This design was run with modified .lib files in place of the original ASAP7 PDK's. Gate delays, capacitances and power were changed (see the excerpt below), so these are not the results of the original ASAP7. The PDK's .lef, .gds and wire RC files are unchanged.

### src/rtl/mips_multicycle_ctrl.sv
// Multicycle MIPS control FSM: sequences a shared-ALU, single-memory datapath for
// R-type, addi, lw, sw, beq and j, and counts retired instructions.
module mips_multicycle_ctrl #(
    parameter int unsigned CNT_W       = 16,
    parameter bit          MEM_WAIT_EN = 1'b1
) (
    input  logic             clk,
    input  logic             rst,
    input  logic [5:0]       opcode,
    input  logic             mem_ready,
    output logic             PCWrite,
    output logic             Branch,
    output logic             IorD,
    output logic             MemRead,
    output logic             MemWrite,
    output logic             IRWrite,
    output logic             MemtoReg,
    output logic             RegDst,
    output logic             RegWrite,
    output logic             ALUSrcA,
    output logic [1:0]       ALUSrcB,
    output logic [1:0]       ALUOp,
    output logic [1:0]       PCSrc,
    output logic             illegal_op,
    output logic             instr_done,
    output logic [CNT_W-1:0] retired
);

    localparam logic [5:0] OpRtype = 6'h00;
    localparam logic [5:0] OpJ     = 6'h02;
    localparam logic [5:0] OpBeq   = 6'h04;
    localparam logic [5:0] OpAddi  = 6'h08;
    localparam logic [5:0] OpLw    = 6'h23;
    localparam logic [5:0] OpSw    = 6'h2B;

    typedef enum logic [3:0] {
        StIdle   = 4'd0,
        StFetch  = 4'd1,
        StDecode = 4'd2,
        StMemAdr = 4'd3,
        StMemRd  = 4'd4,
        StMemWb  = 4'd5,
        StMemWr  = 4'd6,
        StExec   = 4'd7,
        StAluWb  = 4'd8,
        StAddiEx = 4'd9,
        StAddiWb = 4'd10,
        StBranch = 4'd11,
        StJump   = 4'd12
    } state_e;

    state_e           state_q, state_d;
    logic [CNT_W-1:0] retired_q;
    logic             mem_rdy;

    assign mem_rdy = MEM_WAIT_EN ? mem_ready : 1'b1;
    assign retired = retired_q;

    always_ff @(posedge clk or posedge rst) begin
        if (rst) begin
            state_q   <= StIdle;
            retired_q <= '0;
        end else begin
            state_q <= state_d;
            if (instr_done) begin
                retired_q <= retired_q + CNT_W'(1);
            end
        end
    end

    // Outputs depend on state only, except the mem_ready-gated strobes and exits.
    always_comb begin
        state_d    = state_q;
        PCWrite    = 1'b0;
        Branch     = 1'b0;
        IorD       = 1'b0;
        MemRead    = 1'b0;
        MemWrite   = 1'b0;
        IRWrite    = 1'b0;
        MemtoReg   = 1'b0;
        RegDst     = 1'b0;
        RegWrite   = 1'b0;
        ALUSrcA    = 1'b0;
        ALUSrcB    = 2'b00;
        ALUOp      = 2'b00;
        PCSrc      = 2'b00;
        illegal_op = 1'b0;
        instr_done = 1'b0;

        case (state_q)
            StIdle: state_d = StFetch;
            StFetch: begin
                MemRead = 1'b1;
                ALUSrcB = 2'b01;
                IRWrite = mem_rdy;
                PCWrite = mem_rdy;
                if (mem_rdy) state_d = StDecode;
            end
            StDecode: begin
                ALUSrcB = 2'b11;
                case (opcode)
                    OpRtype:    state_d = StExec;
                    OpAddi:     state_d = StAddiEx;
                    OpLw, OpSw: state_d = StMemAdr;
                    OpBeq:      state_d = StBranch;
                    OpJ:        state_d = StJump;
                    default: begin
                        state_d    = StFetch;
                        illegal_op = 1'b1;
                    end
                endcase
            end
            StMemAdr: begin
                ALUSrcA = 1'b1;
                ALUSrcB = 2'b10;
                state_d = (opcode == OpSw) ? StMemWr : StMemRd;
            end
            StMemRd: begin
                MemRead = 1'b1;
                IorD    = 1'b1;
                if (mem_rdy) state_d = StMemWb;
            end
            StMemWb: begin
                MemtoReg   = 1'b1;
                RegWrite   = 1'b1;
                instr_done = 1'b1;
                state_d    = StFetch;
            end
            StMemWr: begin
                MemWrite = 1'b1;
                IorD     = 1'b1;
                if (mem_rdy) begin
                    instr_done = 1'b1;
                    state_d    = StFetch;
                end
            end
            StExec: begin
                ALUSrcA = 1'b1;
                ALUOp   = 2'b10;
                state_d = StAluWb;
            end
            StAluWb: begin
                RegDst     = 1'b1;
                RegWrite   = 1'b1;
                instr_done = 1'b1;
                state_d    = StFetch;
            end
            StAddiEx: begin
                ALUSrcA = 1'b1;
                ALUSrcB = 2'b10;
                state_d = StAddiWb;
            end
            StAddiWb: begin
                RegWrite   = 1'b1;
                instr_done = 1'b1;
                state_d    = StFetch;
            end
            StBranch: begin
                ALUSrcA    = 1'b1;
                ALUOp      = 2'b01;
                PCSrc      = 2'b01;
                Branch     = 1'b1;
                instr_done = 1'b1;
                state_d    = StFetch;
            end
            StJump: begin
                PCSrc      = 2'b10;
                PCWrite    = 1'b1;
                instr_done = 1'b1;
                state_d    = StFetch;
            end
            default: state_d = StIdle;
        endcase
    end

endmodule

### config.mk
export PLATFORM = asap7
export DESIGN_NAME = mips_multicycle_ctrl
export DESIGN_NICKNAME = d
export VERILOG_FILES = /design/src/rtl/mips_multicycle_ctrl.sv
export SDC_FILE = /design/constraint.sdc
export NUM_CORES = 1
export LEC_CHECK = 0
export BC_NLDM_LIB_FILES = /design/modified/asap7sc7p5t_AO_RVT_FF_nldm_211120.lib /design/modified/asap7sc7p5t_INVBUF_RVT_FF_nldm_220122.lib /design/modified/asap7sc7p5t_OA_RVT_FF_nldm_211120.lib /design/modified/asap7sc7p5t_SIMPLE_RVT_FF_nldm_211120.lib /design/modified/asap7sc7p5t_SEQ_RVT_FF_nldm_220123.lib
export BUFFER_PORTS_ARGS = -buffer_cell BUFx2_ASAP7_75t_R
export CAP_MARGIN = 20
export CORE_UTILIZATION = 46
export CORNER = BC
export DETAILED_ROUTE_END_ITERATION = 8
export PLACE_DENSITY_LB_ADDON = 0.08
export SETUP_SLACK_MARGIN = 50.0
export SLEW_MARGIN = 10
export SYNTH_ARGS = -nofsm -noshare
export SYNTH_HDL_FRONTEND = slang
export SYNTH_SLANG_ARGS = --single-unit
### constraint.sdc
# times in ps, capacitances in fF
create_clock -name clk -period 205 [get_ports clk]
set_clock_uncertainty 10 [all_clocks]
set_input_delay 30.75 -clock clk [delete_from_list [all_inputs] [get_ports clk]]
set_output_delay 30.75 -clock clk [all_outputs]
set_load 2 [all_outputs]
### asap7_excerpts/config.mk
# Some lines of asap7/config.mk
# A value set with ?= is a default, which the design's own settings replace.
export DONT_USE_CELLS          = *x1p*_ASAP7* *xp*_ASAP7*
export DONT_USE_CELLS          += SDF* ICG*
export IO_PLACER_H             ?= M4
export IO_PLACER_V             ?= M5
export PLACE_DENSITY ?= 0.60
export MIN_ROUTING_LAYER       ?= M2
export MIN_CLK_ROUTING_LAYER   ?= M4
export MAX_ROUTING_LAYER       ?= M7
### asap7_excerpts/tech.lef
# Some lines of asap7/lef/asap7_tech_1x_201209.lef
LAYER M2
  TYPE ROUTING ;
  DIRECTION HORIZONTAL ;
  WIDTH 0.018 ;
  PITCH 0.045 0.036 ;
END M2
LAYER M3
  TYPE ROUTING ;
  DIRECTION VERTICAL ;
  PITCH 0.036 ;
  WIDTH 0.018 ;
END M3
LAYER M4
  TYPE ROUTING ;
  DIRECTION HORIZONTAL ;
  PITCH 0.048 ;
  WIDTH 0.024 ;
END M4
LAYER M5
  TYPE ROUTING ;
  DIRECTION VERTICAL ;
  PITCH 0.048 ;
  WIDTH 0.024 ;
END M5
LAYER M6
  TYPE ROUTING ;
  DIRECTION HORIZONTAL ;
  PITCH 0.064 ;
  WIDTH 0.032 ;
END M6
LAYER M7
  TYPE ROUTING ;
  DIRECTION VERTICAL ;
  PITCH 0.064 ;
  WIDTH 0.032 ;
  TYPE ROUTING ;
  DIRECTION VERTICAL ;
END M7
# Some lines of asap7/lef/asap7sc7p5t_28_R_1x_220121a.lef
SITE asap7sc7p5t
  CLASS CORE ;
  SIZE 0.054 BY 0.270 ;
END asap7sc7p5t
### asap7_excerpts/setRC.tcl
# Some lines of asap7/setRC.tcl
# Resistance in kohm and capacitance in fF, per um of wire. Final timing uses extracted values instead.
set_layer_rc -layer M2 -resistance 4.62311E-02 -capacitance 1.84542E-01
set_layer_rc -layer M3 -resistance 3.63251E-02 -capacitance 1.53955E-01
set_layer_rc -layer M4 -resistance 2.03083E-02 -capacitance 1.89434E-01
set_layer_rc -layer M5 -resistance 1.93005E-02 -capacitance 1.71593E-01
set_layer_rc -layer M6 -resistance 1.18619E-02 -capacitance 1.76146E-01
set_layer_rc -layer M7 -resistance 1.25311E-02 -capacitance 1.47030E-01
set_wire_rc -signal -resistance 3.23151E-02 -capacitance 1.73323E-01
set_wire_rc -clock -resistance 5.13971E-02 -capacitance 1.44549E-01
### asap7_excerpts/modified/cells.lib
/* Modified .lib (not the original ASAP7 values) */
/* Excerpt of the modified library that the flow read. Cells: for some kinds of gate, the type with
   the most instances after synthesis of run 1. Some cells of the worst setup path after synthesis
   of run 1 are included. Delay tables are given for some arcs of that path, cut to the rows and
   columns near its slews and loads. Where several tables fit an arc's edges, the slowest sets its
   delay; tables that set no delay on this path are left out. The other tables are samples, cut to
   their first index points. All files have the units and conditions of the first. Everything else
   is left out. */
/* /design/modified/asap7sc7p5t_AO_RVT_FF_nldm_211120.lib (modified) */
library (asap7sc7p5t_AO_RVT_FF_nldm_211120) {
  delay_model : table_lookup;
  capacitive_load_unit (1,ff);
  leakage_power_unit : "1pW";
  time_unit : "1ps";
  voltage_unit : "1V";
  nom_voltage : 0.77;
  lu_table_template (delay_template_7x7_x1) {
    variable_1 : input_net_transition;
    variable_2 : total_output_net_capacitance;
  }
  cell (AO21x1_ASAP7_75t_R) {
    area : 0.08748;
    leakage_power () {
      value : 120.562;
    }
    pin (Y) {
      direction : output;
      function : "(A1 * A2) + (B)";
      timing () {
        related_pin : "A1";
        timing_sense : positive_unate;
        timing_type : combinational;
        cell_rise (delay_template_7x7_x1) {
          index_1 ("5, 10, 20");
          index_2 ("0.72, 1.44");
          values ( \
            "11.8133, 13.9926", \
            "12.6544, 14.8373", \
            "14.0471, 16.2699" \
          );
        }
      }
    }
    pin (A1) {
      direction : input;
      capacitance : 0.682009;
      rise_capacitance : 0.682009;
      fall_capacitance : 0.672757;
    }
    pin (A2) {
      direction : input;
      capacitance : 0.69759;
      rise_capacitance : 0.69759;
      fall_capacitance : 0.697401;
    }
    pin (B) {
      direction : input;
      capacitance : 0.697909;
      rise_capacitance : 0.6895;
      fall_capacitance : 0.697909;
    }
  }
}
/* /design/modified/asap7sc7p5t_INVBUF_RVT_FF_nldm_220122.lib (modified) */
library (asap7sc7p5t_INVBUF_RVT_FF_nldm_211120) {
  lu_table_template (delay_template_7x7_x1) {
    variable_1 : input_net_transition;
    variable_2 : total_output_net_capacitance;
  }
  cell (BUFx2_ASAP7_75t_R) {
    area : 0.0729;
    leakage_power () {
      value : 124.379;
    }
    pin (Y) {
      direction : output;
      function : "A";
      timing () {
        related_pin : "A";
        timing_sense : positive_unate;
        timing_type : combinational;
        cell_rise (delay_template_7x7_x1) {
          index_1 ("5, 10");
          index_2 ("1.44, 2.88");
          values ( \
            "12.9613, 15.2973", \
            "14.5188, 16.8487" \
          );
        }
      }
    }
    pin (A) {
      direction : input;
      capacitance : 0.68091;
      rise_capacitance : 0.68091;
      fall_capacitance : 0.680513;
    }
  }
  cell (INVx1_ASAP7_75t_R) {
    area : 0.04374;
    leakage_power () {
      value : 34.5732;
    }
    pin (Y) {
      direction : output;
      function : "!A";
    }
    pin (A) {
      direction : input;
      capacitance : 0.731576;
      rise_capacitance : 0.731535;
      fall_capacitance : 0.731576;
    }
  }
  cell (INVx2_ASAP7_75t_R) {
    area : 0.05832;
    pin (Y) {
      direction : output;
      function : "!A";
      timing () {
        related_pin : "A";
        timing_sense : negative_unate;
        timing_type : combinational;
        cell_rise (delay_template_7x7_x1) {
          index_1 ("20, 40, 80");
          index_2 ("1.44, 2.88, 5.76");
          values ( \
            "8.17636, 11.1503, 15.6805", \
            "10.8682, 14.8016, 20.9485", \
            "14.5951, 19.9626, 28.1488" \
          );
        }
      }
    }
    pin (A) {
      direction : input;
      capacitance : 1.41288;
      rise_capacitance : 1.41185;
      fall_capacitance : 1.41288;
    }
  }
}
/* /design/modified/asap7sc7p5t_OA_RVT_FF_nldm_211120.lib (modified) */
library (asap7sc7p5t_OA_RVT_FF_nldm_211120) {
  lu_table_template (delay_template_7x7_x1) {
    variable_1 : input_net_transition;
    variable_2 : total_output_net_capacitance;
  }
  power_lut_template (power_template_7x7_x1) {
    variable_1 : input_transition_time;
    variable_2 : total_output_net_capacitance;
  }
  cell (OA211x2_ASAP7_75t_R) {
    area : 0.11664;
    pin (Y) {
      direction : output;
      function : "(A1 * B * C) + (A2 * B * C)";
      timing () {
        related_pin : "B";
        timing_sense : positive_unate;
        timing_type : combinational;
        when : "(A1 * !A2 * C)";
        cell_rise (delay_template_7x7_x1) {
          index_1 ("10, 20");
          index_2 ("1.44, 2.88, 5.76");
          values ( \
            "13.6531, 15.5204, 18.6266", \
            "15.0409, 16.9085, 20.0121" \
          );
        }
      }
    }
    pin (A1) {
      direction : input;
      capacitance : 0.600694;
      rise_capacitance : 0.595669;
      fall_capacitance : 0.600694;
    }
    pin (A2) {
      direction : input;
      capacitance : 0.633165;
      rise_capacitance : 0.632774;
      fall_capacitance : 0.633165;
    }
    pin (B) {
      direction : input;
      capacitance : 0.485089;
      rise_capacitance : 0.485089;
      fall_capacitance : 0.477623;
    }
    pin (C) {
      direction : input;
      capacitance : 0.49646;
      rise_capacitance : 0.49646;
      fall_capacitance : 0.487448;
    }
  }
  cell (OA21x2_ASAP7_75t_R) {
    area : 0.10206;
    leakage_power () {
      value : 106.554;
    }
    pin (Y) {
      direction : output;
      function : "(A1 * B) + (A2 * B)";
      internal_power () {
        related_pin : "B";
        when : "(!A1 * A2)";
        rise_power (power_template_7x7_x1) {
          index_1 ("5, 10, 20");
          index_2 ("1.44, 2.88, 5.76");
          values ( \
            "0.207834, 0.217452, 0.22817", \
            "0.202186, 0.211166, 0.222454", \
            "0.197634, 0.20406, 0.208018" \
          );
        }
      }
    }
    pin (A1) {
      direction : input;
      capacitance : 0.686376;
      rise_capacitance : 0.677233;
      fall_capacitance : 0.686376;
    }
    pin (A2) {
      direction : input;
      capacitance : 0.719824;
      rise_capacitance : 0.719824;
      fall_capacitance : 0.719747;
    }
    pin (B) {
      direction : input;
      capacitance : 0.706316;
      rise_capacitance : 0.706316;
      fall_capacitance : 0.69847;
    }
  }
}
/* /design/modified/asap7sc7p5t_SIMPLE_RVT_FF_nldm_211120.lib (modified) */
library (asap7sc7p5t_SIMPLE_RVT_FF_nldm_250407) {
  lu_table_template (delay_template_7x7) {
    variable_1 : input_net_transition;
    variable_2 : total_output_net_capacitance;
  }
  power_lut_template (power_template_7x7) {
    variable_1 : input_transition_time;
    variable_2 : total_output_net_capacitance;
  }
  cell (AND2x2_ASAP7_75t_R) {
    area : 0.08748;
    cell_leakage_power : 107.84;
    leakage_power () {
      value : 107.84;
    }
    pin (Y) {
      direction : output;
      function : "(A * B)";
      timing () {
        related_pin : "A";
        timing_sense : positive_unate;
        timing_type : combinational;
        cell_rise (delay_template_7x7) {
          index_1 ("5, 10, 20");
          index_2 ("1.44, 2.88, 5.76");
          values ( \
            "14.5132, 16.9983, 21.2851", \
            "15.4819, 17.9646, 22.2458", \
            "17.2108, 19.7066, 24.0005" \
          );
        }
      }
    }
    pin (A) {
      direction : input;
      capacitance : 0.599459;
      rise_capacitance : 0.599459;
      fall_capacitance : 0.58749;
    }
    pin (B) {
      direction : input;
      capacitance : 0.611632;
      rise_capacitance : 0.610707;
      fall_capacitance : 0.611632;
    }
  }
  cell (MAJx2_ASAP7_75t_R) {
    area : 0.13122;
    cell_leakage_power : 152.24;
    leakage_power () {
      value : 152.24;
    }
    pin (Y) {
      direction : output;
      function : "(A * B) + (A * C) + (B * C)";
      timing () {
        related_pin : "A";
        timing_sense : positive_unate;
        timing_type : combinational;
        cell_rise (delay_template_7x7) {
          index_1 ("5, 10");
          index_2 ("1.44, 2.88, 5.76");
          values ( \
            "16.4109, 18.9499, 23.2933", \
            "17.8372, 20.3722, 24.7051" \
          );
        }
      }
    }
    pin (A) {
      direction : input;
      capacitance : 0.805309;
      rise_capacitance : 0.805309;
      fall_capacitance : 0.804935;
    }
    pin (B) {
      direction : input;
      capacitance : 1.52585;
      rise_capacitance : 1.51237;
      fall_capacitance : 1.52585;
    }
    pin (C) {
      direction : input;
      capacitance : 1.31401;
      rise_capacitance : 1.3109;
      fall_capacitance : 1.31401;
    }
  }
  cell (NAND2x1_ASAP7_75t_R) {
    area : 0.08748;
    cell_leakage_power : 60.6089;
    leakage_power () {
      value : 60.6089;
    }
    pin (Y) {
      direction : output;
      function : "(!A) + (!B)";
      timing () {
        related_pin : "A";
        timing_sense : negative_unate;
        timing_type : combinational;
        cell_rise (delay_template_7x7) {
          index_1 ("5, 10");
          index_2 ("0.72, 1.44, 2.88");
          values ( \
            "6.20395, 7.80576, 10.9194", \
            "7.51518, 9.12656, 12.2614" \
          );
        }
      }
    }
    pin (A) {
      direction : input;
      capacitance : 1.35951;
      rise_capacitance : 1.35951;
      fall_capacitance : 1.31709;
    }
    pin (B) {
      direction : input;
      capacitance : 1.36149;
      rise_capacitance : 1.35946;
      fall_capacitance : 1.36149;
    }
  }
  cell (NOR2x1_ASAP7_75t_R) {
    area : 0.08748;
    cell_leakage_power : 33.0285;
    leakage_power () {
      value : 33.0285;
    }
    pin (Y) {
      direction : output;
      function : "(!A * !B)";
      timing () {
        related_pin : "A";
        timing_sense : negative_unate;
        timing_type : combinational;
        cell_rise (delay_template_7x7) {
          index_1 ("5, 10");
          index_2 ("0.72, 1.44, 2.88");
          values ( \
            "4.25595, 5.44087, 7.75843", \
            "5.02041, 6.24315, 8.57231" \
          );
        }
      }
    }
    pin (A) {
      direction : input;
      capacitance : 1.1766;
      rise_capacitance : 1.13697;
      fall_capacitance : 1.1766;
    }
    pin (B) {
      direction : input;
      capacitance : 1.19253;
      rise_capacitance : 1.19253;
      fall_capacitance : 1.19041;
    }
  }
  cell (OR2x2_ASAP7_75t_R) {
    area : 0.08748;
    cell_leakage_power : 82.2352;
    leakage_power () {
      value : 82.2352;
    }
    pin (Y) {
      direction : output;
      function : "(A) + (B)";
    }
    pin (A) {
      direction : input;
      capacitance : 0.591343;
      rise_capacitance : 0.578356;
      fall_capacitance : 0.591343;
    }
    pin (B) {
      direction : input;
      capacitance : 0.589203;
      rise_capacitance : 0.589203;
      fall_capacitance : 0.588615;
    }
  }
  cell (OR5x1_ASAP7_75t_R) {
    area : 0.11664;
    pin (Y) {
      direction : output;
      function : "(A) + (B) + (C) + (D) + (E)";
      timing () {
        related_pin : "D";
        timing_sense : positive_unate;
        timing_type : combinational;
        cell_fall (delay_template_7x7) {
          index_1 ("10, 20, 40");
          index_2 ("0.72, 1.44, 2.88, 5.76");
          values ( \
            "31.3098, 34.4229, 39.4638, 47.7973", \
            "32.9301, 36.043, 41.0811, 49.4162", \
            "35.6643, 38.8055, 43.8715, 52.2142" \
          );
        }
      }
    }
    pin (A) {
      direction : input;
      capacitance : 0.58436;
      rise_capacitance : 0.58436;
      fall_capacitance : 0.582399;
    }
    pin (B) {
      direction : input;
      capacitance : 0.538152;
      rise_capacitance : 0.526417;
      fall_capacitance : 0.538152;
    }
    pin (C) {
      direction : input;
      capacitance : 0.536088;
      rise_capacitance : 0.523783;
      fall_capacitance : 0.536088;
    }
    pin (D) {
      direction : input;
      capacitance : 0.536506;
      rise_capacitance : 0.523245;
      fall_capacitance : 0.536506;
    }
    pin (E) {
      direction : input;
      capacitance : 0.578498;
      rise_capacitance : 0.564393;
      fall_capacitance : 0.578498;
    }
  }
  cell (TIEHIx1_ASAP7_75t_R) {
    area : 0.04374;
    cell_leakage_power : 0.959979;
    leakage_power () {
      value : 0.959979;
    }
    pin (H) {
      direction : output;
      function : "1";
    }
  }
  cell (XNOR2x1_ASAP7_75t_R) {
    area : 0.17496;
    cell_leakage_power : 110.6;
    leakage_power () {
      value : 110.6;
    }
    pin (Y) {
      direction : output;
      function : "(A * B) + (!A * !B)";
      timing () {
        related_pin : "B";
        timing_sense : positive_unate;
        timing_type : combinational;
        when : "A";
        cell_rise (delay_template_7x7) {
          index_1 ("5, 10, 20");
          index_2 ("0.72, 1.44");
          values ( \
            "11.1713, 12.2992", \
            "11.8931, 13.0175", \
            "13.2362, 14.3726" \
          );
        }
      }
      internal_power () {
        related_pin : "B";
        rise_power (power_template_7x7) {
          index_1 ("5, 10, 20");
          index_2 ("0.72, 1.44");
          values ( \
            "0.837186, 0.840744", \
            "0.82679, 0.831746", \
            "0.823909, 0.826588" \
          );
        }
      }
    }
    pin (A) {
      direction : input;
      capacitance : 2.18559;
      rise_capacitance : 2.12755;
      fall_capacitance : 2.18559;
    }
    pin (B) {
      direction : input;
      capacitance : 2.20901;
      rise_capacitance : 2.19043;
      fall_capacitance : 2.20901;
    }
  }
}
/* /design/modified/asap7sc7p5t_SEQ_RVT_FF_nldm_220123.lib (modified) */
library (asap7sc7p5t_SEQ_RVT_FF_nldm_220123) {
  lu_table_template (delay_template_7x7) {
    variable_1 : input_net_transition;
    variable_2 : total_output_net_capacitance;
  }
  power_lut_template (passive_power_template_7x1) {
    variable_1 : input_transition_time;
  }
  cell (DFFASRHQNx1_ASAP7_75t_R) {
    area : 0.37908;
    leakage_power () {
      value : 150.63;
    }
    pin (QN) {
      direction : output;
      function : "IQN";
      timing () {
        related_pin : "CLK";
        timing_sense : non_unate;
        timing_type : rising_edge;
        cell_fall (delay_template_7x7) {
          index_1 ("5, 10");
          index_2 ("1.44, 2.88, 5.76, 11.52");
          values ( \
            "32.757, 37.8728, 45.6758, 58.2598", \
            "34.0021, 39.1185, 46.9192, 59.5027" \
          );
        }
      }
    }
    pin (CLK) {
      direction : input;
      capacitance : 0.483026;
      rise_capacitance : 0.483026;
      fall_capacitance : 0.48284;
      internal_power () {
        when : "(!D * !RESETN * !SETN * !QN)";
        rise_power (passive_power_template_7x1) {
          index_1 ("5, 10, 20");
          values ( \
            "0.357915, 0.352736, 0.34772" \
          );
        }
      }
    }
    pin (D) {
      direction : input;
      capacitance : 0.598492;
      rise_capacitance : 0.598492;
      fall_capacitance : 0.595691;
    }
    pin (RESETN) {
      direction : input;
      capacitance : 0.770793;
      rise_capacitance : 0.770793;
      fall_capacitance : 0.768291;
    }
    pin (SETN) {
      direction : input;
      capacitance : 1.11788;
      rise_capacitance : 1.11563;
      fall_capacitance : 1.11788;
    }
    ff (IQN,IQNN) {
      clear : "!SETN";
      clocked_on : "CLK";
      next_state : "!D";
      preset : "!RESETN";
    }
  }
}
Results with the modified .lib:
# Yosys cells after proc, flatten, opt, wreduce, memory -nomap -nowiden

Index checks and enable logic that the tools add are counted.
W data, S select, Z words.

Register bits after elaboration: 20
Input port bits: 9
Output and inout port bits: 34

$add $sub $neg: 1
Equal/unequal tests: 20
Mux-type cells: 23
Reductions and logical operators: 12

Operator list:

| operator                | count |
|---|---|
| $pmux W4 S8             | 1 |
| $eq A4 B4 Y1 const B    | 5 |
| $pmux W4 S5             | 1 |
| $add A16 B1 Y16 const B | 1 |
| $eq A4 B3 Y1 const B    | 4 |
| $eq A6 B6 Y1 const B    | 2 |
| $mux W1                 | 12 |
| $mux W4                 | 3 |
| $reduce_or A6 Y1        | 2 |
| $eq A4 B2 Y1 const B    | 2 |
| $pmux W2 S2             | 2 |
| $reduce_or A2 Y1        | 4 |
| $eq A6 B2 Y1 const B    | 1 |
| $eq A6 B3 Y1 const B    | 1 |
| $eq A6 B4 Y1 const B    | 1 |
| $logic_not A6 Y1        | 1 |
| $ne A2 B2 Y1 const B    | 3 |
| $pmux W2 S3             | 1 |
| $reduce_or A5 Y1        | 1 |
| $eq A4 B1 Y1 const B    | 1 |
| $logic_not A4 Y1        | 1 |
| $pmux W1 S2             | 2 |
| $reduce_or A4 Y1        | 1 |
| $reduce_and A3 Y1       | 1 |
| other kinds (2)         | 2 |

# Logic depth before layout (Yosys ltp)

Gate-level depths: netlist of run 1.

Depth after elaboration: 4
Gate-level depth with buffers: 7
Gate-level depth less buffers: 5

# Worst setup path after synthesis of run 1

Ideal clock, no wire load.

Path kind: reg2reg
From: register retired_q[1], in the netlist retired[1]
To: register retired_q[13], in the netlist retired[13]
Setup time: 12.2 ps
Arrival time: 146.6 ps
Required time: 182.8 ps
Setup slack: 36.2 ps
Stages on the path, launching flop included: 6
Path buffers: 0
Period minus slack after synthesis: 168.8 ps
Cell sequence: DFFASRHQNx1 OR5x1 OR5x1 INVx2 OA211x2 XNOR2x1

Word-level cells in the longest chain between the ends: 1

RTL lines:

| item                     | RTL line | source |
|---|---|---|
| start: declaration       | 53       | `logic [CNT_W-1:0] retired_q;` |
| start signal: assignment | 66       | `retired_q <= retired_q + CNT_W'(1);` |
| $add A16 B1 Y16          | 66       |  |

No other way between the ends.
A chain may end at the register's enable or synchronous reset.

# Final worst setup path of run 1

From: register state_q[0]
To: output RegWrite

Word-level cells in the longest chain between the ends: 3

RTL lines:

| item                                         | RTL line | source |
|---|---|---|
| start: declaration                           | 52       | `state_e state_q, state_d;` |
| start signal: assignment                     | 61       | `state_q <= StIdle;` |
| start signal: assignment                     | 64       | `state_q <= state_d;` |
| $eq A4 B4 Y1 or $eq A4 B3 Y1 (tied branches) | 90       | `case (state_q)` |
| $reduce_or A3 Y1 (no line) (*)               | --       |  |
| $mux W1 (*)                                  | 90       |  |
| end: declaration                             | 19       | `output logic RegWrite,` |

Every way passes the cells marked *; elsewhere a longest branch is shown, timed or not.

# Cells and area after synthesis of run 1, for the excerpt's cell types

Instances and area:

| cell             | count | total area (µm²) |
|---|---|---|
| INVx1            | 31    | 1.356 |
| DFFASRHQNx1      | 20    | 7.582 |
| OA21x2           | 14    | 1.429 |
| XNOR2x1          | 13    | 2.274 |
| AND2x2           | 13    | 1.137 |
| OA211x2          | 12    | 1.400 |
| AO21x1           | 6     | 0.525 |
| NOR2x1           | 6     | 0.525 |
| OR2x2            | 6     | 0.525 |
| BUFx2            | 5     | 0.364 |
| OR5x1            | 3     | 0.350 |
| INVx2            | 3     | 0.175 |
| MAJx2            | 1     | 0.131 |
| NAND2x1          | 1     | 0.087 |
| TIEHIx1          | 1     | 0.044 |
| other types (13) | 32    | 3.674 |
| total            | 167   | 21.578 |

# Worst setup path after synthesis of run 1, arc by arc

Ideal clock, no wire load.

Path kind: reg2reg
Clock arrival at the launching flip-flop: 0.0 ps

Arc by arc:

| cell        | arc     | edges      | input transition (ps) | load (fF) | cell delay (ps) |
|---|---|---|---|---|---|
| DFFASRHQNx1 | CLK->QN | rise->fall | 0.0                   | 4.16      | 40.1 |
| OR5x1       | E->Y    | fall->fall | 26.7                  | 0.54      | 33.1 |
| OR5x1       | D->Y    | fall->fall | 10.2                  | 2.59      | 38.5 |
| INVx2       | A->Y    | fall->rise | 20.9                  | 1.68      | 8.8 |
| OA211x2     | B->Y    | rise->rise | 10.4                  | 2.19      | 14.7 |
| XNOR2x1     | B->Y    | rise->rise | 8.2                   | 0.60      | 11.4 |

Arrival time: 146.6 ps
Required time: 182.8 ps
Setup slack: 36.2 ps

Results with the modified .lib:
==> results of run 1 <==
==> kinds of logic after synthesis <==
family / Yosys count / share of synthesized area [%]
and+or+nand+nor: 48 / 20.7
buffers and inverters: 43 / 11.1
AOI/OAI and AO/OA: 37 / 18.8
DFF: 20 / 35.1
xor gates and xnor gates: 17 / 13.5
adders and majority gates: 1 / 0.608
other: 1 / 0.203
==> routing by layer <==
| layer | wire length (um) | global-route usage [%] | share of wire, % |
|---|---|---|---|
| M5 | 22 | 2.90 | 4.8 |
| M4 | 43 | 2.40 | 9.4 |
| M3 | 227 | 14.0 | 50 |
| M7 | 0 | 0 | 0 |
| M6 | 0 | 0 | 0 |
| M2 | 163 | 15.3 | 36 |
==> worst min path at each step <==
stage                     start     endpoint  slack [ps]
detailed placement  retired[15]  retired[15]          23
global route          mem_ready   state_q[2]          16
floorplan           retired[15]  retired[15]          22
finish                mem_ready   state_q[2]          16
global placement    retired[15]  retired[15]          23
CTS                   mem_ready   state_q[2]          16
==> where the power goes <==
group          switching (mW)  leakage, nW  internal, mW
Combinational           0.397         21.5         0.490
Clock                  0.0457        0.404        0.0397
Sequential             0.0777         1.93         0.262
==> metrics by stage <==
stage / setup WS (ps) / hold slack (ps)
detailed placement: 16.2 / 22.8
finish: -7.60 / 16.0
floorplan: 36.2 / 21.8
global placement: 17.9 / 22.7
global route: -12.4 / 16.5
CTS: -6.74 / 16.0
==> state kept, by name (all words and copies together) (netlist names) <==
| name | count |
|---|---|
| state_q | 4 |
| retired | 16 |
==> timing repair <==
action                                  4_1_cts  5_1_grt
setup buffers                                19       13
cloned                                        1        0
endpoints found under the setup margin       39       43
resized for setup                            39       14
pin swaps                                     7        8
==> cell type report <==
| cell class | instances | area, um^2 |
|---|---|---|
| Tie cell | 20 | 0.875 |
| Timing Repair Buffer | 81 | 7.63 |
| Sequential cell | 20 | 7.58 |
| Tap cell | 50 | 1.46 |
| Fill cell | 255 | 14.2 |
| Multi-Input combinational cell | 103 | 12.2 |
| Clock buffer | 4 | 0.394 |
| Inverter | 34 | 1.65 |
==> cell usage in the layout, fill, tap and decap left out, types with 2 or more instances in the layout <==
| cell | n |
|---|---|
| OA211x2 | 12 |
| BUFx6f | 14 |
| DFFASRHQNx1 | 20 |
| OR2x2 | 5 |
| OR4x1 | 3 |
| BUFx2 | 26 |
| AO32x1 | 2 |
| XNOR2x2 | 4 |
| AOI211x1 | 2 |
| OR5x1 | 3 |
| AND3x1 | 7 |
| INVx2 | 8 |
| TIEHIx1 | 20 |
| XNOR2x1 | 13 |
| BUFx4f | 2 |
| OR3x1 | 4 |
| AND5x1 | 2 |
| NOR2x1 | 6 |
| BUFx3 | 42 |
| OA21x2 | 14 |
| AND2x4 | 8 |
| INVx1 | 25 |
| AO21x1 | 6 |
| AND2x2 | 6 |
==> critical path: cells and delay by family, from the launching register on <==
family | cells | cell delay (ps)
flops | 1 | 50
buf+inv | 3 | 49
simple gates | 3 | 36
==> metrics.md, run 1 <==
| Metric | Value |
|---|---|
| Status | finished with violations |
| Violated checks | negative setup slack |
| CP endpoint | RegWrite |
| Die X | 8.85 um |
| Register bit count reported by yosys | 20 |
| Crit. End Element | primary output |
| CTS root buf | BUFx2 |
| Layout cell share with drive strength beyond 1 | 55.7% |
| Post-DP HPWL | 327 um |
| Placed Area | 27.0 um^2 |
| F_max | 4.70 GHz |
| Row count | 25 |
| Max FO, Critical Path | 5 |
| Post-synth top area share | 35.1% |
| Largest net degree at the start of global routing | 21 |
| GRT Util Overall | 7.09% |
| RSZ-0062 raised after global routing | true |
| Max Slew Vio Count | 0 |
| Cells on worst reg2reg path | 8 |
| Drt total wl | 456 um |
| DIE HEIGHT | 8.85 um |
| Gr ovfl total | 0 |
| Cell count after synthesis | 167 |
| # setup viols final | 4 |
| Vias/cell | 5.81 |
| Worst EP required | 164 ps |
| Worst hold stages | 4 |
| Worst Setup SP | state_q[0] |
| H-tree level count | 1 |
| R2r setup slk | 20 ps |
| Total Power | 1.31 mW |
| Post-synth ARST share | 100% |
| Vias in the first global route | 1661 |
| Clk slew on worst S/H paths | 26 ps |
| Leak | 23.8 nW |
| Starting DRT DRC Count | 26 |
| First-pass GRT wire length | 715 um |
| Crit path max-delay cell type | DFFASRHQNx1 |
| Avg Inst Size Synth | 0.129 um^2 |
| Slowest Stage Delay on Critical Path | 50 ps |
| Post-synth top flop | DFFASRHQNx1 |
| Final Util | 69.1% |
| Area grow syn2layout | 47.2% |
| Synthesis Warnings | 1 |
| # nets final | 272 |
| Initial Util | 47.0% |
| Later-pin clock latency in the skew report | 35 ps |
| Seq/Total Area, Yosys | 35.1% |
| Gpl congestion | 0.500 |
| WL per Instance | 1.46 um |
| IO Port Bufs | 42 |
| Synth unique cells | 28 |
| Vias | 1814 |
| Crit share post-route | 104% |
| Placed insts | 275 |
| Pwr/cell area | 41300 mW/mm^2 |
| Slew Limit Headroom | 61.6% |
| Top-count cell post-synth | INVx1 |
| Slew @ Worst Pin | 123 ps |
| Leading area contributor after synthesis | DFFASRHQNx1 |
| Synth cell count leaders | INVx1, DFFASRHQNx1, OA21x2, AND2x2, XNOR2x1 |
| Crit-path most repeated cell | BUFx3 |
| Reg2reg end | retired[11] |
| # hold bufs at CTS | 0 |
| Inserted Clock Buffers | 3 |
| N_diodes | 0 |
| Crit path kind | reg -> out |
| Core ar. | 45.9 um^2 |
| Cell Chain, Critical Path | BUFx3 > BUFx6f > NOR2x1 > AND2x2 > OR2x2 > BUFx3 |
| Worst min path class | in -> reg |
| Final Cell Area | 31.8 um^2 |
| Setup TNS | -23.6 ps |
| DR pass1 iterations | 4 |
| Tmin final | 213 ps |
| Type of origin of the critical path | register |
| I/O pin count | 43 |
| Post-route DRC | 0 |
| Critical R2R Launch | state_q[1] |
| Die footprint | 78.3 um^2 |
| Post-synthesis cell area | 21.6 um^2 |
| Antenna viol nets, final | 0 |
| CTS Sinks | 20 |
| Area contributors post-synth | DFFASRHQNx1, XNOR2x1, OA21x2 |
| Max-cap violations | 0 |
| Clock buffer depth | 2 |
| Peak VDD IR | 0.00778 V |
| CTS tree | built |
| Finished Layout Cells | 312 |
| Post-route setup slack | -7.60 ps |
| WP data arrival | 172 ps |
| Hold Vio Cnt, Final | 0 |
No activity file was read; power rests on OpenSTA's default activity.
==> inputs of run 2 (changes only) <==
Settings changed: ABC_AREA set to 1.
Results with the modified .lib:
==> run 2 against run 1 <==
The flow still finishes with violations (negative setup slack); count of clock-buffer cells in the layout unchanged; clock power is 1% higher; register-to-register slack got worse by 25 ps; largest cell class unchanged.
==> metrics.md, run 2 <==
| Metric | Value |
|---|---|
| Worst hold slack | 9.99 ps |
| # setup viols final | 12 |
| DR pass1 iterations | 3 |
| N_diodes | 0 |
| Avg Inst Size Synth | 0.126 um^2 |
| Slew Limit Headroom | 61.4% |
| Vias in the first global route | 1777 |
| Max FO, Critical Path | 7 |
| Row count | 26 |
| Register bit count reported by yosys | 20 |
| Starting DRT DRC Count | 36 |
| Synth cell count leaders | NOR2x1, INVx1, DFFASRHQNx1, NAND2x1, XOR2x2 |
| Drt total wl | 526 um |
| First-pass GRT wire length | 782 um |
| Cell count after synthesis | 189 |
| Later-pin clock latency in the skew report | 36 ps |
| Area contributors post-synth | DFFASRHQNx1, NOR2x1, XOR2x2 |
| Gr ovfl total | 0 |
| Gpl congestion | 0.535 |
| Crit path kind | reg -> reg |
| I/O pin count | 43 |
| CTS Sinks | 20 |
| Top-count cell post-synth | NOR2x1 |
| Clk slew on worst S/H paths | 27 ps |
| Reg area | 7.58 um^2 |
| Post-route setup slack | -5.14 ps |
| Type of origin of the critical path | register |
| Vias | 1928 |
| Die footprint | 84.6 um^2 |
| Slew @ Worst Pin | 124 ps |
| Inserted Clock Buffers | 3 |
| Max Slew Vio Count | 0 |
| Sw power | 0.698 mW |
| Crit. End Element | register |
| Tmin final | 210 ps |
| Sw Ratio | 44.9% |
| Post-route DRC | 0 |
| Synth unique cells | 25 |
| Largest net degree at the start of global routing | 21 |
| Post-synth top flop | DFFASRHQNx1 |
| Synthesis Warnings | 1 |
| Most frequent cells in the layout | BUFx3, NOR2x1, BUFx2 |
| Seq/Total Area, Yosys | 31.8% |
| Reg power frac | 16.8% |
| Buf/Inv on CP | 6 |
| Placed insts | 302 |
| Area grow syn2layout | 55.3% |
| Worst EP required | 220 ps |
| Leak | 28.1 nW |
| Antenna viol nets, final | 0 |
| Status | finished with violations |
| Cell Chain, Critical Path | BUFx3 > NOR2x2 > INVx3 > NOR2x2 > NOR2x2 > NAND2x2 > NOR2x2 > BUFx3 > BUFx6f > BUFx12f > BUFx12f > OA21x2 > NOR2x1 |
| # nets final | 320 |
| Die X | 9.20 um |
| Initial Util | 47.6% |
| Slowest Stage Delay on Critical Path | 43 ps |
| Violated checks | negative setup slack |
| Post-synth ARST share | 100% |
| Post-DP HPWL | 330 um |
| Cell internal pwr | 0.855 mW |
| Hold Vio Cnt, Final | 0 |
| Finished Layout Cells | 362 |
| Crit-path most repeated cell | NOR2x2 |
| Post-synthesis cell area | 23.8 um^2 |
| Post-synth top area share | 31.8% |
| Max FFs per register | 16 |
| Vias/cell | 5.33 |
| Area of the multi-input gates | 14.4 um^2 |
| DIE HEIGHT | 9.20 um |
| CTS tree | built |
| Fillers | 266 |
| Peak VDD IR | 0.0101 V |
| GRT Util Overall | 6.96% |
| WP data arrival | 225 ps |
| WL per Instance | 1.45 um |
| Max-cap violations | 0 |
| CTS root buf | BUFx2 |
| Clock buffer depth | 2 |
| Core ar. | 50.0 um^2 |
| Clk pwr share | 5.6% |
| RSZ-0062 raised after global routing | true |
| Crit share post-route | 103% |
| Leading area contributor after synthesis | DFFASRHQNx1 |
| F_max | 4.76 GHz |
| Setup TNS | -21.0 ps |
| Combinational Power Share | 77.7% |
| Worst min path class | in -> reg |
| Layout cell share with drive strength beyond 1 | 53.2% |
| H-tree level count | 1 |
| Commonest non-fill, non-tap cell in the layout | BUFx3 |
| CP delay by family, top | buffers and inverters |
| IO Port Bufs | 42 |
| Pwr/cell area | 42000 mW/mm^2 |
| Crit path max-delay cell type | DFFASRHQNx1 |
run 2: area by class of cell:
| cell class | count | area share, % |
|---|---|---|
| inverter | 35 | 5.04 |
| sequential | 20 | 20.5 |
| clock buffer | 4 | 1.06 |
| timing repair buffer | 103 | 28.0 |
| multi-input combinational | 128 | 39.0 |
| tap | 52 | 4.10 |
| tie | 20 | 2.36 |
run 2: per-layer routing:
layer / global-route usage, % / wire length (um) / vias up
M3: 14.2 / 263 / 116
M7: 0 / 0 / -
M1: - / - / 780
M2: 15.8 / 203 / 1009
M5: 1.44 / 14 / 0
M6: 0 / 0 / 0
M4: 2.28 / 45 / 23
run 2: cell families after synthesis:
kind of cell	count (synthesis)	share of synthesized area (%)
buffers and inverters	40	9.97
XOR/XNOR	12	8.07
other	1	0.183
flip-flops	20	31.8
AO/OA/AOI/OAI	22	9.91
AND/OR/NAND/NOR	94	40.1
run 2: timing repair:
| action | in CTS | in global routing |
|---|---|---|
| setup endpoints to repair | 42 | 43 |
| gates cloned | 1 | 0 |
| hold buffers | 0 | 0 |
| gates resized for setup | 47 | 16 |
| setup buffers | 31 | 24 |
| pin swaps | 19 | 13 |
run 2: worst min-delay path: stages:
cell	delay, ps
BUFx2	15
NOR2x1	6
NOR2x1	4
NOR2x1	4
NOR2x1	4
NOR2x1	3
run 2: stage by stage:
stage	instance area, um^2	worst slack, ps	util [%]	total power, mW
CTS	34.2	-0.937	68.4	1.39
detailed placement	29.1	14.2	58.2	1.00
floorplan	24.7	40.0	-	0.874
global route	37.0	-10.1	74.0	1.60
finish	37.0	-5.14	74.0	1.55
global placement	29.1	16.3	58.2	0.999
run 2: power groups by stage:
stage / Clock [mW] / Sequential [mW] / Combinational (mW)
after floorplan: 0 / 0.268 / 0.606
after global placement: 0 / 0.289 / 0.710
after detailed placement: 0 / 0.289 / 0.711
after CTS: 0.0871 / 0.264 / 1.04
after global routing: 0.0913 / 0.263 / 1.24
final: 0.0866 / 0.260 / 1.21
run 2: path summary, 6_finish.rpt:
check | to | from | depth (start not counted) | slack, ps
setup reg to reg | retired[11] | state_q[1] | 13 | -5
setup / recovery | retired[11] | state_q[1] | 13 | -5
min in group asynchronous | retired[13] | rst | 2 | 18
max in group asynchronous | retired[1] | rst | 2 | 148
hold reg to reg | retired[15] | retired[15] | 2 | 28
hold / removal | state_q[1] | opcode[3] | 6 | 10
==> inputs of run 3 (changes only) <==
Settings changed: CTS_BUF_LIST set to BUFx4_ASAP7_75t_R BUFx8_ASAP7_75t_R BUFx16f_ASAP7_75t_R.
Results with the modified .lib:
==> run 3 against run 2 <==
First-iteration DRC count decreased by 8.3%; cell count unchanged; wire length increased by 2.1%; total power increased by 1.3%; the run still ends with negative setup slack unresolved; count of clock-buffer cells in the layout unchanged; flip-flop and latch count unchanged; non-clock buffer count unchanged; via count increased by 1.3%; critical path depth decreased by 6; worst hold slack got worse by 3.2 ps.
==> metrics.md, run 3 (synthesis gave the netlist of run 2 again) <==
| Metric | Value |
|---|---|
| N_diodes | 0 |
| Worst hold slack | 6.77 ps |
| Hold path start | opcode[3] |
| Layout cell share with drive strength beyond 1 | 54.2% |
| Crit share post-route | 104% |
| Worst EP required | 164 ps |
| Post-DP HPWL | 330 um |
| DIE HEIGHT | 9.20 um |
| Starting DRT DRC Count | 33 |
| Tmin final | 213 ps |
| Crit path kind | reg -> out |
| Peak VDD IR | 0.00910 V |
| RSZ-0062 raised after global routing | true |
| Crit. End Element | primary output |
| Slew @ Worst Pin | 122 ps |
| Slew Limit Headroom | 61.9% |
| WP data arrival | 172 ps |
| Leak | 28.5 nW |
| Critical R2R Launch | state_q[1] |
| Clk slew on worst S/H paths | 18 ps |
| Worst hold stages | 6 |
| Max FFs per register | 16 |
| Row count | 26 |
| Gpl congestion | 0.535 |
| # setup viols final | 12 |
| F_max | 4.70 GHz |
| Worst min path class | in -> reg |
| Reg2reg end | retired[11] |
| Cells on worst reg2reg path | 13 |
| R2r setup slk | -4 ps |
| Most frequent cells in the layout | BUFx3, NOR2x1, BUFx2 |
| Gr ovfl total | 0 |
| I/O pin count | 43 |
| Violated checks | negative setup slack |
| Vias in the first global route | 1775 |
| Commonest non-fill, non-tap cell in the layout | BUFx3 |
| Pwr/cell area | 42200 mW/mm^2 |
| Max-cap violations | 0 |
| Core ar. | 50.0 um^2 |
| Die footprint | 84.6 um^2 |
| DR pass1 iterations | 3 |
| Die X | 9.20 um |
| H-tree level count | 1 |
| WL per Instance | 1.48 um |
| # hold bufs at CTS | 0 |
| Fillers | 255 |
| Status | finished with violations |
| First-pass GRT wire length | 786 um |
| Worst hold path endpoint | state_q[1] |
| Initial Util | 47.6% |
| Place WS | 14.2 ps |
| Antenna viol nets, final | 0 |
| Drt total wl | 537 um |
| Max FO, Critical Path | 4 |
| Later-pin clock latency in the skew report | 40 ps |
| CTS tree | built |
| Clock buffer depth | 2 |
| Type of origin of the critical path | register |
| # nets final | 320 |
| GRT Util Overall | 6.92% |
| Vias/cell | 5.40 |
| Area grow syn2layout | 56.3% |
| Largest net degree at the start of global routing | 21 |
| IO Port Bufs | 42 |
| Post-route setup slack | -7.55 ps |
| Post-route DRC | 0 |
| Max Slew Vio Count | 0 |
| Hold Vio Cnt, Final | 0 |
| CTS root buf | BUFx4 |
| CTS Sinks | 20 |
| Inserted Clock Buffers | 3 |
| Vias | 1954 |
==> run 3: where the power goes <==
part | internal, mW | switching, mW | total [mW]
sequential | 0.209 | 0.0526 | 0.262
combinational | 0.601 | 0.608 | 1.21
clock | 0.0542 | 0.0482 | 0.102
total | 0.865 | 0.709 | 1.57
==> run 3: per-layer routing <==
layer / up-vias / GRT usage [%] / routed length, um
M6: 0 / 0 / 0
M2: 1030 / 15.2 / 204
M5: 0 / 1.34 / 14
M4: 23 / 2.43 / 43
M1: 780 / - / -
M7: - / 0 / 0
M3: 121 / 14.4 / 275
==> run 3: how the worst max path moves through the flow <==
stage	from	to	slack, ps	cells after the start
6_report	state_q[0]	MemRead	-8	7
5_1_grt	state_q[0]	MemRead	-12	7
4_1_cts	state_q[0]	MemRead	-4	7
3_5_place_dp	state_q[3]	instr_done	14	8
3_3_place_gp	state_q[3]	instr_done	16	8
2_1_floorplan	state_q[2]	illegal_op	40	7
==> run 3: worst max-delay path, cell delays in order (launching register included) <==
cell and delay [ps]:
DFFASRHQNx1 45, INVx2 17, NAND2x2 15, NOR2x1 9
INVx2 8, NOR2x1 7, AO21x1 16, BUFx3 14
==> run 3: stage by stage <==
stage                     power, mW  setup TNS, ps  cell area (um^2)  util [%]  std cells
after floorplan               0.874              0              24.7         -        208
after global placement        0.999              0              29.1      58.2        302
after detailed placement       1.00              0              29.1      58.2        302
after CTS                      1.39          -12.8              34.2      68.4        339
after global routing           1.62           -109              37.3      74.4        362
final                          1.57          -59.7              37.3      74.4        362
==> run 3: layout make-up <==
| cell class | instances | area (um^2) | area share, % |
|---|---|---|---|
| sequential | 20 | 7.58 | 20.4 |
| multi-input combinational | 128 | 14.6 | 39.1 |
| inverter | 35 | 1.88 | 5.05 |
| timing repair buffer | 103 | 10.4 | 27.8 |
| tap | 52 | 1.52 | 4.07 |
| tie | 20 | 0.875 | 2.35 |
| clock buffer | 4 | 0.481 | 1.29 |
==> run 3: timing repair <==
action | CTS | global route
cloned | 1 | 0
setup endpoints to repair | 45 | 41
setup buffers | 32 | 23
pin swaps | 14 | 14
gates resized for setup | 43 | 25
